==> config.mk <==
export PLATFORM = ihp-sg13g2
export DESIGN_NAME = vt_encoder
export DESIGN_NICKNAME = d
export VERILOG_FILES = /design/src/rtl/vt_encoder.sv
export SDC_FILE = /design/constraint.sdc
export NUM_CORES = 1
export LEC_CHECK = 0
export BUFFER_PORTS_ARGS = -buffer_cell sg13g2_buf_2
export CAP_MARGIN = 20
export CORE_ASPECT_RATIO = 0.75
export CORE_MARGIN = 30
export CORE_UTILIZATION = 59
export DETAILED_ROUTE_END_ITERATION = 8
export PLACE_DENSITY = 0.87
export RECOVER_POWER = 25
export SETUP_SLACK_MARGIN = 0.3
export SYNTH_ARGS = -nofsm -noshare
export SYNTH_HDL_FRONTEND = slang
export SYNTH_SLANG_ARGS = --single-unit
==> constraint.sdc <==
create_clock -name clk -period 1.56 [get_ports clk]
set_input_delay 0.156 -clock clk [delete_from_list [all_inputs] [get_ports clk]]
set_output_delay 0.156 -clock clk [all_outputs]
set_load 0.05 [all_outputs]
==> src/rtl/vt_encoder.sv <==
// vt_encoder: serial Varshamov-Tenengolts encoder, one codeword position per cycle then a check-bit fix cycle.
// Optional macro VT_SELFCHECK_EN adds a VERIFY re-scan and the syn_err output.
module vt_encoder #(
    parameter int n = 10,
    parameter int a = 0,
    localparam int M = $clog2(n + 1),
    localparam int K = n - M
) (
    input  logic         clk,
    input  logic         rst_n,
    input  logic         start,
    input  logic [K-1:0] msg,
    output logic [n-1:0] codeword,
    output logic         busy,
    output logic         done
`ifdef VT_SELFCHECK_EN
    ,
    output logic         syn_err
`endif
);
    if (n < 3 || n > 255 || a < 0 || a > n) begin : g_bad_param
        $error("vt_encoder: n must be 3..255 and a must be 0..n");
    end

    localparam logic [M-1:0] NL = M'(n);
    localparam logic [M:0]   AL = (M + 1)'(a);
    localparam logic [M+1:0] N1 = (M + 2)'(n + 1);
    localparam logic [M+1:0] A2 = (M + 2)'(a);

`ifdef VT_SELFCHECK_EN
    typedef enum logic [2:0] {IDLE, SCAN, FIX, VERIFY, DONE} state_t;
`else
    typedef enum logic [2:0] {IDLE, SCAN, FIX, DONE} state_t;
`endif

    state_t         state;
    logic [M-1:0]   i;
    logic [M:0]     acc;
    logic [K-1:0]   sh;
    logic           is_chk;
    logic           xb;
    logic           add_bit;
    logic [M+1:0]   sum;
    logic [M+1:0]   acc_w;
    logic [M:0]     acc_add;
    logic [M:0]     acc_nxt;
    logic [M-1:0]   d;

    // Position class, bit to accumulate and the modular add/fix arithmetic
    always_comb begin
        is_chk  = (i & (i - 1'b1)) == '0;
        xb      = is_chk ? 1'b0 : sh[0];
        add_bit = (state == SCAN) ? xb : codeword[i - 1'b1];
        acc_w   = {1'b0, acc};
        sum     = acc_w + (M + 2)'(i);
        acc_add = (M + 1)'((sum >= N1) ? sum - N1 : sum);
        acc_nxt = add_bit ? acc_add : acc;
        d       = M'((A2 >= acc_w) ? A2 - acc_w : A2 + N1 - acc_w);
    end

    // Encoder FSM: accept, scan positions, fix check bits, (verify), signal done
    always_ff @(posedge clk) begin
        if (!rst_n) begin
            state    <= IDLE;
            codeword <= '0;
            busy     <= 1'b0;
            done     <= 1'b0;
            i        <= '0;
            acc      <= '0;
            sh       <= '0;
`ifdef VT_SELFCHECK_EN
            syn_err  <= 1'b0;
`endif
        end else begin
            case (state)
                IDLE, DONE: begin
                    done <= 1'b0;
                    if (start) begin
                        sh       <= msg;
                        codeword <= '0;
                        acc      <= '0;
                        i        <= M'(1);
                        busy     <= 1'b1;
                        state    <= SCAN;
`ifdef VT_SELFCHECK_EN
                        syn_err  <= 1'b0;
`endif
                    end else begin
                        busy  <= 1'b0;
                        state <= IDLE;
                    end
                end
                SCAN: begin
                    codeword[i - 1'b1] <= xb;
                    if (!is_chk) sh <= sh >> 1;
                    acc <= acc_nxt;
                    if (i == NL) state <= FIX;
                    else i <= i + 1'b1;
                end
                FIX: begin
                    for (int j = 0; j < M; j++) codeword[(1 << j) - 1] <= d[j];
`ifdef VT_SELFCHECK_EN
                    i     <= M'(1);
                    acc   <= '0;
                    state <= VERIFY;
                end
                VERIFY: begin
                    acc <= acc_nxt;
                    if (i == NL) begin
                        syn_err <= acc_nxt != AL;
                        done    <= 1'b1;
                        state   <= DONE;
                    end else begin
                        i <= i + 1'b1;
                    end
`else
                    done  <= 1'b1;
                    state <= DONE;
`endif
                end
                default: state <= IDLE;
            endcase
        end
    end
endmodule

; Yosys cells after proc, flatten, opt, wreduce, memory -nomap -nowiden
; Index checks and enable logic that the tools add are counted.
[totals]
regBits = 30
elab_cells = 70
output_inout_bits = 12
inputBits = 9
[op_classes]
mux = 30
eq_ne = 9
reduce_logical = 12
n_addsub = 6
n_lt_le_gt_ge = 4
bitwise = 1
[op_table]
columns = operator, count
row1 = 5-bit 2-to-1 mux, 3
row2 = 4-bit 2-to-1 mux, 3
row3 = 6-bit 2-to-1 mux, 2
row4 = 6-bit one-hot mux with 2 select lines, 1
row5 = 10-bit bitwise mux, 1
row6 = 10-bit 2-to-1 mux, 1
row7 = 5-bit one-hot mux with 2 select lines, 1
row8 = 3-bit one-hot mux with 3 select lines, 1
row9 = 3-bit AND reduction, 3
row10 = 2-bit != test (second input constant), 4
row11 = 4-bit one-hot mux with 2 select lines, 1
row12 = 5-bit by 4-bit adder with 6-bit output, 1
row13 = 3-bit by 2-bit == test with 1-bit output (second input constant), 2
row14 = 6-bit by 4-bit >= comparator with 1-bit output (second input constant), 1
row15 = 1-bit 2-to-1 mux, 6
row16 = 1-bit one-hot mux with 3 select lines, 2
row17 = 2-bit one-hot mux with 3 select lines, 1
row18 = 3-bit one-hot mux with 2 select lines, 1
row19 = 1-bit by 5-bit >= comparator with 1-bit output (first input constant), 1
row20 = 4-bit by 5-bit less-than comparator with 1-bit output (second input constant), 1
row21 = 5-bit by 4-bit subtractor with 5-bit output (second input constant), 1
row22 = 4-bit by 1-bit adder with 4-bit output (second input constant), 1
row23 = 4-bit AND, 1
row24 = 1-bit binary-select mux with 4-bit select, 1
row25 = other kinds (18), 21

; Longest topological paths before layout
; Gate-level depths: netlist of run 1.
[logic_depth]
word_depth = 7
depth_mapped = 9
depth_no_buf = 7

; Least setup slack after synthesis of run 1
; No wires, ideal clock.
[synth_timing]
path_kind = reg2reg
start = register acc[1]
end = register acc[0]
setup_slack_ns = 0.232
t_arrival_ns = 1.208
stages_incl_launch_ff = 9
period_less_slack_ns = 1.328
n_path_buf = 1
required_ns = 1.440
setup_ns = 0.120
path_cell_list = dfrbpq_1 > buf_8 > a22oi_1 > o21ai_1 > a21oi_2 > a221oi_1 > xor2_1 > nand4_1 > nand2b_1
[synth_between]
elab_chain_cells = 5
[synth_lines]
columns = item, line_no
row1 = start: declaration, 38  ; logic [M:0] acc;
row2 = start signal: assignment, 96  ; acc <= acc_nxt;
row3 = 5-bit by 4-bit adder with 6-bit output, 55  ; sum = acc_w + (M + 2)'(i);
row4 = 6-bit by 4-bit >= comparator with 1-bit output, 56  ; acc_add = (M + 1)'((sum >= N1) ? sum - N1 : sum);
row5 = 5-bit 2-to-1 mux, 56
row6 = 5-bit 2-to-1 mux, 57  ; acc_nxt = add_bit ? acc_add : acc;
row7 = 5-bit one-hot mux with 2 select lines, 75  ; case (state)
; Every way passes these cells. The select of a mux whose other input is x is not followed.
; A chain may end at the register's enable or synchronous reset.

; Final worst setup path of run 1
[layout_timing]
start = register i[1]
end = register acc[1]
[layout_between]
elab_chain_cells = 7
word_cells_on_any_way = 15
classes_between = add/sub (3) / order compare (1) / eq/ne (1) / mux (7) / bitwise (1) / reduce/logical (2)
[layout_lines]
columns = item, line_no
row1 = start: declaration, 37  ; logic [M-1:0] i;
row2 = start signal: assignment, 98  ; else i <= i + 1'b1;
row3 = "parallel branches: the longest is 7 deep, another holds 5-bit by 4-bit adder with 6-bit output", --
; Parallel ways; which one is timed is not known. The select of a mux whose other input is x is not followed.

==> results of run 1 <==
[cells by family (layout without fill, tap and decap cells)]
family / count (synthesis) / after routing / synth area share
AO/OA/AOI/OAI: 68 / 68 / 0.197
buffers and inverters: 24 / 86 / 0.0554
flip-flops: 29 / 29 / 0.413
XOR/XNOR: 7 / 7 / 0.0296
AND/OR/NAND/NOR: 115 / 115 / 0.282
other: 1 / 29 / 0.00211
multiplexers: 4 / 4 / 0.0211
[power groups by stage]
stage | Combinational [mW] | Clock (mW) | Sequential, mW
3_5_place_dp | 0.115 | 0 | 1.04
2_1_floorplan | 0.0828 | 0 | 1.04
5_1_grt | 0.154 | 0.441 | 1.03
3_3_place_gp | 0.113 | 0 | 1.04
6_report | 0.142 | 0.406 | 1.03
4_1_cts | 0.125 | 0.412 | 1.03
[per-stage QoR]
stage                     hold slack [ns]  std cells  cell area, um^2  worst slack [ns]
after global placement              0.295        301             3830             0.157
after floorplan                     0.246        276             3640             0.232
final                               0.144        338             4220             0.213
after CTS                           0.133        329             4120             0.253
after detailed placement            0.301        301             3830            0.0502
after global routing                0.128        338             4220             0.133
[critical path: stages (launching register included)]
cell	delay, ns
dfrbpq_2	0.21
a22oi_1	0.13
o21ai_1	0.14
buf_2	0.12
buf_1	0.07
a21oi_1	0.09
nor2_1	0.08
o21ai_1	0.14
nand4_1	0.13
o21ai_1	0.11
[what timing repair did]
item / in CTS / in global routing
setup buffers: 16 / 9
pin swaps: 14 / 11
resized for setup: 13 / 10
gates cloned: 0 / 0
setup endpoints to repair: 15 / 13
[synthesized netlist by cell type (3+ instances only)]
library cell / n / area [um^2]
xor2_1: 4 / 58.1
and2_1: 3 / 27.2
or2_1: 6 / 54.4
buf_1: 12 / 87.1
a21oi_1: 26 / 236
inv_1: 7 / 38.1
nand3_1: 3 / 27.2
buf_2: 3 / 27.2
nor2_1: 37 / 269
a22oi_1: 12 / 130
nand2b_1: 8 / 72.6
a21o_1: 3 / 38.1
dfrbpq_1: 29 / 1420
o21ai_1: 22 / 200
a221oi_1: 4 / 58.1
and3_1: 3 / 38.1
nand2_1: 28 / 203
nand4_1: 3 / 32.7
nor2b_1: 4 / 36.3
nor3_1: 15 / 136
xnor2_1: 3 / 43.5
mux2_1: 4 / 72.6
[final cells by class]
type	count	area (um^2)
multi-input combinational	194	1850
inverter	7	38.1
clock buffer	9	131
tie	29	210
timing repair buffer	67	539
clock inverter	3	16.3
fill	257	1430
sequential	29	1430
[registers in the layout, summed over array words and instances, names as in the netlist]
signal,flops
sh,6
acc,5
busy,1
codeword,10
i,4
state,2
done,1
[path summary, 6_finish.rpt]
kind	endpoint	cells after the start	slack, ns	start
setup / recovery	acc[1]$_SDFFE_PN0P_	9	0.21	i[1]$_SDFFE_PN0P_
hold / removal	state[0]$_SDFFE_PN0P_	2	0.14	rst_n
hold reg to reg	codeword[4]$_SDFFE_PN0P_	2	0.31	codeword[4]$_SDFFE_PN0P_
setup reg to reg	acc[1]$_SDFFE_PN0P_	9	0.21	i[1]$_SDFFE_PN0P_
[per-layer routing]
metal	up-vias	wire length, um	global-route usage
Metal5	-	2	0
Metal4	2	315	0
Metal3	70	3220	0.0873
Metal2	875	3680	0.124
Metal1	1030	-	-
==> out/summary.txt, run 1 <==
sw frac: 0.182
core area: 0.00564 mm^2
Top FF cell, synth: dfrbpq_1
DIE AREA: 0.0187 mm^2
clock-pin transition on the worst setup and hold timing paths: 0.04 ns
antenna cells: 0
Pint: 1.29 mW
NumNets Final: 346
Post-Route WL: 7.21 mm
Leakage Power: 112 nW
grt ovf: 0
TAP cells: 0
Reg power frac: 0.654
Yosys reg bits: 29
switching pwr: 0.288 mW
CTS tree: done
post-DR vias/cell: 5.85
pins over their fanout limit: 0
vias in the first global route: 1934
hold buffer count at CTS: 0
worst-case clock buffer depth: 2
most frequent cells in the layout: buf_1, nor2_1, tiehi
root buffer cell: buf_4
port bufs: 20
post-synthesis cell count: 248
Clock power frac: 0.257
gpl congestion: 0.481
Tcrit/Tclk final: 0.864
worst relative slew slack: 0.894
fraction of layout cells with a size suffix above 1: 0.136
Final Util: 0.747
# IOs: 21
post-route setup TNS: 0 ns
CP Data Required Time: 1.65 ns
first-pass GRT wire length: 11.1 mm
Clock Skew: 0.00752 ns
total number of vias: 1977
drc violations: 0
Sink Count: 29
Critical Path Fanout Max: 5
Synth Cell Area: 0.00344 mm^2
worst vdd ir: 0.00323 V
pin count of the biggest net entering global routing: 9
initial core utilization: 0.609
Worst setup SP type: flop
commonest non-fill, non-tap cell in the layout: buf_1
remaining antenna violation count after routing: 0
Syn Area/Cell: 13.9 um^2
clock latency on the worst-skew pair: 0.22 ns
Power Total: 1.58 mW
antenna violations before repair: 0
status: finished, final reports clean
htree depth: 3
Worst Tran Pin Value: 0.266 ns
# rows: 17
Combinational Power Share: 0.090
post-layout minimum cycle time: 1.35 ns
Cell Pwr Density: 375 mW/mm^2
Hold Path Class: in -> reg
Max Freq: 742 MHz
aggregate global-route resource usage: 0.0518
drt pass-1 iters: 4
Crit. End Element: flop
Area Growth Syn to Fin: 22.6%
Num CTS Buffers: 9
DRC marker count from the first detailed-route iteration: 161
HPWL after detailed placement: 5.24 mm
die span in y: 126 um
WP data arrival: 1.44 ns
sequential element share of the synthesized area: 0.413
RSZ-0062 raised after global routing: yes
Max-Cap Viols: 0
Setup-failing EPs final: 0
Synth Warn #: 1
kind of critical path: reg -> reg
wire per inst: 21.3 um
DIE WIDTH: 148 um
Hold Vio Cnt, Final: 0
Max Slew Vio Count: 0
library cells used by synthesis: 31
Note: power is estimated with default switching activity, not from simulation.
==> inputs of run 2 (changes only) <==
CORE_UTILIZATION = 42   (was 59)
PLACE_DENSITY = 0.67   (was 0.87)
clock period = 1.55 ns   (was 1.56 ns; I/O delays follow)
==> out/summary.txt, run 2 (synthesis results as in run 1) <==
status: finished, final reports clean (unchanged)
Worst Tran Pin Value: 0.242 ns (was 0.266 ns)
Post-Route WL: 7.29 mm (was 7.21 mm)
max reg flops: 10 (unchanged)
aggregate global-route resource usage: 0.0440 (was 0.0518)
DRC marker count from the first detailed-route iteration: 138 (was 161)
DIE WIDTH: 164 um (was 148 um)
Largest regs: codeword (10), sh (6), acc (5) (unchanged)
initial core utilization: 0.437 (was 0.609)
most frequent cells in the layout: buf_1, nor2_1, tiehi (unchanged)
post-DR vias/cell: 5.73 (was 5.85)
post-route setup TNS: 0 ns (unchanged)
port bufs: 20 (unchanged)
Final Cell Area: 0.00418 mm^2 (was 0.00422 mm^2)
CP delay by family, top: compound AO/OA/AOI/OAI gates (unchanged)
Tcrit/Tclk final: 0.866 (was 0.864)
remaining antenna violation count after routing: 0 (unchanged)
antenna cells: 0 (unchanged)
worst-case clock buffer depth: 2 (unchanged)
NumNets Final: 343 (was 346)
hold_ws: 0.137 ns (was 0.144 ns)
hold buffer count at CTS: 0 (unchanged)
WL Metal4: 113 um (was 315 um)
WL Metal3: 3.54 mm (was 3.22 mm)
Most flops, register: codeword (unchanged)
final cell count without fillers: 335 (was 338)
die span in y: 138 um (was 126 um)
Setup-failing EPs final: 0 (unchanged)
Max Slew Vio Count: 0 (unchanged)
Cell Pwr Density: 379 mW/mm^2 (was 375 mW/mm^2)
clock latency on the worst-skew pair: 0.23 ns (was 0.22 ns)
Num CTS Buffers: 9 (unchanged)
pin count of the biggest net entering global routing: 9 (unchanged)
commonest non-fill, non-tap cell in the layout: buf_1 (unchanged)
gpl congestion: 0.484 (was 0.481)
buffers and inverters on the worst path: 2 (unchanged)
# fillers: 497 (was 257)
kind of critical path: reg -> reg (unchanged)
Worst setup SP type: flop (unchanged)
Max-Cap Viols: 0 (unchanged)
drc violations: 0 (unchanged)
grt ovf: 0 (unchanged)
Metal2 wire length: 3.63 mm (was 3.68 mm)
Critical Path Fanout Max: 4 (was 5)
area post-placement: 0.00386 mm^2 (was 0.00383 mm^2)
# IOs: 21 (unchanged)
pins over their fanout limit: 0 (unchanged)
worst-path cell with the longest stage delay: dfrbpq_2 (unchanged)
wire per inst: 21.8 um (was 21.3 um)
TAP cells: 0 (unchanged)
worst relative slew slack: 0.903 (was 0.894)
# rows: 20 (was 17)
HPWL after detailed placement: 5.56 mm (was 5.24 mm)
Max Freq: 745 MHz (was 742 MHz)
post-layout minimum cycle time: 1.34 ns (was 1.35 ns)
Final Util: 0.531 (was 0.747)
fraction of layout cells with a size suffix above 1: 0.122 (was 0.136)
critical path cell sequence: a22oi_1, buf_1, or3_1, o21ai_1, a221oi_1, buf_2, xor2_1, nand4_1, nand2b_1 (was a22oi_1, o21ai_1, buf_2, buf_1, a21oi_1, nor2_1, o21ai_1, nand4_1, o21ai_1)
root buffer cell: buf_4 (unchanged)
antenna violations before repair: 0 (unchanged)
worst vdd ir: 0.00536 V (was 0.00323 V)
Sink Count: 29 (unchanged)
first-pass GRT wire length: 11.3 mm (was 11.1 mm)
htree depth: 3 (unchanged)
Area Growth Syn to Fin: 21.6% (was 22.6%)
drt pass-1 iters: 4 (unchanged)
CP peak stage delay: 0.20 ns (was 0.21 ns)
CTS tree: done (unchanged)
vias in the first global route: 1933 (was 1934)
RSZ-0062 raised after global routing: yes (unchanged)
CP Data Required Time: 1.66 ns (was 1.65 ns)
Clock Skew: 0.00963 ns (was 0.00752 ns)
placed insts: 304 (was 301)
Hold Vio Cnt, Final: 0 (unchanged)
Crit. End Element: flop (unchanged)
core area: 0.00787 mm^2 (was 0.00564 mm^2)
Leakage Power: 238 nW (was 112 nW)
WP data arrival: 1.45 ns (was 1.44 ns)
clock-pin transition on the worst setup and hold timing paths: 0.04 ns (about the same)
DIE AREA: 0.0228 mm^2 (was 0.0187 mm^2)
Hold Path Class: in -> reg (unchanged)
total number of vias: 1918 (was 1977)
-- run 2: path summary, 6_finish.rpt --
check | startpoint | end | slack (ns) | cells past startpoint
worst max-delay path | acc[1]$_SDFFE_PN0P_ | acc[0]$_SDFFE_PN0P_ | 0.21 | 9
worst min-delay path | msg[5] | sh[5]$_SDFFE_PN0P_ | 0.14 | 3
worst max register to register | acc[1]$_SDFFE_PN0P_ | acc[0]$_SDFFE_PN0P_ | 0.21 | 9
worst min register to register | codeword[4]$_SDFFE_PN0P_ | codeword[4]$_SDFFE_PN0P_ | 0.31 | 2
-- run 2: per-stage QoR --
step / total power [mW] / worst slack, ns
after global placement: 1.17 / 0.144
after global routing: 1.64 / 0.133
after detailed placement: 1.17 / 0.0755
final: 1.59 / 0.208
after CTS: 1.59 / 0.261
after floorplan: 1.13 / 0.222
-- run 2: metal layers --
layer / vias to the layer above / global-route usage / part of all wire
Metal5: - / 0 / 0
Metal4: 0 / 0 / 0.016
Metal3: 33 / 0.0784 / 0.49
Metal2: 861 / 0.0992 / 0.50
Metal1: 1024 / - / -
-- run 2: area by class of cell --
type	count	area, um^2	share of cell area
Clock buffer	9	131	0.0312
Clock inverter	3	16.3	0.00390
Inverter	7	38.1	0.00911
Multi-Input combinational cell	194	1850	0.443
Sequential cell	29	1430	0.342
Tie cell	29	210	0.0503
Timing Repair Buffer	64	506	0.121
-- run 2: where the power goes --
group	switching [mW]	internal [mW]
Clock	0.197	0.218
Sequential	0.00702	1.03
Combinational	0.0876	0.0456
Total	0.291	1.29
-- run 2: worst reg2reg max path: cells and delay by family, from the launching register on --
kind                   cells  stage delay, ns
AO/OA/AOI/OAI              3            0.37
XOR/XNOR                   1            0.13
AND/OR/NAND/NOR            3            0.26
flip-flops                 1            0.20
buffers and inverters      2            0.26
-- run 2: repair_timing --
action,CTS,global route
setup buffers,12,7
endpoints found under the setup margin,7,16
pin swaps,14,11
gates resized for setup,10,7
gates cloned,0,0
endpoints found under the hold margin,0,0
==> inputs of run 3 (changes only) <==
CORE_UTILIZATION = 55   (was 42)
PLACE_DENSITY = 0.82   (was 0.67)
REMOVE_ABC_BUFFERS = 1   (was default)
==> out/summary.txt, run 3 (synthesis results as in run 1) <==
post-DR vias/cell: 5.94 (was 5.73)
HPWL after detailed placement: 5.31 mm (was 5.56 mm)
Setup crit end: acc[0]$_SDFFE_PN0P_ (unchanged)
Clock Skew: 0.00797 ns (was 0.00963 ns)
first-pass GRT wire length: 11.3 mm (about the same)
Area Growth Syn to Fin: 23.0% (was 21.6%)
antenna cells: 0 (unchanged)
worst relative slew slack: 0.906 (was 0.903)
Crit. End Element: flop (unchanged)
CP peak stage delay: 0.23 ns (was 0.20 ns)
reg2reg path depth: 8 (was 9)
htree depth: 3 (unchanged)
TAP cells: 0 (unchanged)
Max Freq: 734 MHz (was 745 MHz)
buffers and inverters on the worst path: 1 (was 2)
CP delay by family, top: compound AO/OA/AOI/OAI gates (unchanged)
Leakage Power: 139 nW (was 238 nW)
DRC marker count from the first detailed-route iteration: 174 (was 138)
Max-Cap Viols: 0 (unchanged)
Sink Count: 29 (unchanged)
post-layout minimum cycle time: 1.36 ns (was 1.34 ns)
core area: 0.00617 mm^2 (was 0.00787 mm^2)
Worst Tran Pin Value: 0.236 ns (was 0.242 ns)
Hold Path Class: in -> reg (unchanged)
vias in the first global route: 1899 (was 1933)
NumNets Final: 342 (was 343)
reg2reg start: i[1]$_SDFFE_PN0P_ (was acc[1]$_SDFFE_PN0P_)
RSZ-0062 raised after global routing: yes (unchanged)
grt ovf: 0 (unchanged)
root buffer cell: buf_4 (unchanged)
CTS tree: done (unchanged)
DIE AREA: 0.0194 mm^2 (was 0.0228 mm^2)
Most flops, register: codeword (unchanged)
Cell Pwr Density: 375 mW/mm^2 (was 379 mW/mm^2)
Hold Vio Cnt, Final: 0 (unchanged)
commonest non-fill, non-tap cell in the layout: buf_1 (unchanged)
status: finished, final reports clean (unchanged)
# rows: 18 (was 20)
worst vdd ir: 0.00393 V (was 0.00536 V)
r2r setup slk: 0.19 ns (was 0.21 ns)
Critical Path Fanout Max: 6 (was 4)
DIE WIDTH: 151 um (was 164 um)
fraction of layout cells with a size suffix above 1: 0.156 (was 0.122)
critical path cell sequence: a22oi_1, o21ai_1, buf_2, a21oi_2, a221oi_1, xor2_1, nand4_1, nand2b_1 (was a22oi_1, buf_1, or3_1, o21ai_1, a221oi_1, buf_2, xor2_1, nand4_1, nand2b_1)
Num CTS Buffers: 9 (unchanged)
hold buffer count at CTS: 0 (unchanged)
post-route setup TNS: 0 ns (unchanged)
gpl congestion: 0.498 (was 0.484)
worst-path cell with the longest stage delay: a221oi_1 (was dfrbpq_2)
initial core utilization: 0.557 (was 0.437)
Post-Route WL: 7.49 mm (was 7.29 mm)
clock latency on the worst-skew pair: 0.23 ns (about the same)
max reg flops: 10 (unchanged)
die span in y: 128 um (was 138 um)
total number of vias: 1983 (was 1918)
CP Data Required Time: 1.66 ns (about the same)
Largest regs: codeword (10), sh (6), acc (5) (unchanged)
wire per inst: 22.4 um (was 21.8 um)
Setup-failing EPs final: 0 (unchanged)
Tcrit/Tclk final: 0.879 (was 0.866)
Critical R2R Capture: acc[0]$_SDFFE_PN0P_ (unchanged)
pins over their fanout limit: 0 (unchanged)
remaining antenna violation count after routing: 0 (unchanged)
worst-case clock buffer depth: 2 (unchanged)
crit path launch: i[1]$_SDFFE_PN0P_ (was acc[1]$_SDFFE_PN0P_)
kind of critical path: reg -> reg (unchanged)
clock-pin transition on the worst setup and hold timing paths: 0.04 ns (about the same)
pin count of the biggest net entering global routing: 9 (unchanged)
aggregate global-route resource usage: 0.0519 (was 0.0440)
Worst setup SP type: flop (unchanged)
critical path depth: 8 (was 9)
# IOs: 21 (unchanged)
most frequent cells in the layout: buf_1, nor2_1, tiehi (unchanged)
Max Slew Vio Count: 0 (unchanged)
drc violations: 0 (unchanged)
Power Total: 1.58 mW (was 1.59 mW)
drt pass-1 iters: 4 (unchanged)
port bufs: 20 (unchanged)
antenna violations before repair: 0 (unchanged)
WP data arrival: 1.47 ns (was 1.45 ns)
-- run 3: cell count changes in the layout (fill, tap and decap cells not counted), sizes merged --
cell | previous run | this run
buf | 73 | 72
-- run 3: where the power goes --
group	switching, mW	internal [mW]
Clock	0.190	0.217
Sequential	0.00739	1.03
Combinational	0.0900	0.0478
-- run 3: metal layers --
layer	GRT usage	vias to the layer above	wire [um]
Metal5	0	-	0
Metal1	-	1029	-
Metal2	0.129	866	3780
Metal3	0.0839	88	3310
Metal4	0.00169	0	399
-- run 3: worst min-delay path by stage --
| stage | startpoint | to | slack [ns] | cells after the start |
|---|---|---|---|---|
| after global placement | codeword[9]$_SDFFE_PN0P_ | codeword[9]$_SDFFE_PN0P_ | 0.30 | 2 |
| after detailed placement | codeword[5]$_SDFFE_PN0P_ | codeword[5]$_SDFFE_PN0P_ | 0.30 | 2 |
| after floorplan | rst_n | acc[2]$_SDFFE_PN0P_ | 0.25 | 1 |
| final | msg[5] | sh[5]$_SDFFE_PN0P_ | 0.13 | 3 |
| after CTS | msg[5] | sh[5]$_SDFFE_PN0P_ | 0.12 | 3 |
| after global routing | msg[5] | sh[5]$_SDFFE_PN0P_ | 0.11 | 3 |
-- run 3: layout make-up --
type                            instances  area (um^2)
Multi-Input combinational cell        194         1870
Tie cell                               29          210
Timing Repair Buffer                   63          532
Inverter                                7         38.1
Sequential cell                        29         1430
Clock inverter                          3         16.3
Clock buffer                            9          131
Fill cell                             320         1940
-- run 3: worst min-delay path: stages --
cell and delay [ns]:
buf_2 0.06, a22oi_1 0.07, nor2_1 0.04
-- run 3: repair_timing --
item	in CTS	in global routing
endpoints found under the setup margin	7	16
setup buffers	13	9
resized for setup	12	16
pin swaps	12	11
-- run 3: per-stage QoR --
step                utilization  worst slack (ns)  instances  instance area (um^2)  hold slack, ns
finish                    0.685             0.188        334                  4230           0.130
global route              0.685             0.122        334                  4230           0.114
CTS                       0.665             0.232        325                  4110           0.119
detailed placement        0.620            0.0841        300                  3830           0.295
global placement          0.620             0.159        300                  3830           0.297
floorplan                     -            0.0122        259                  3490           0.245
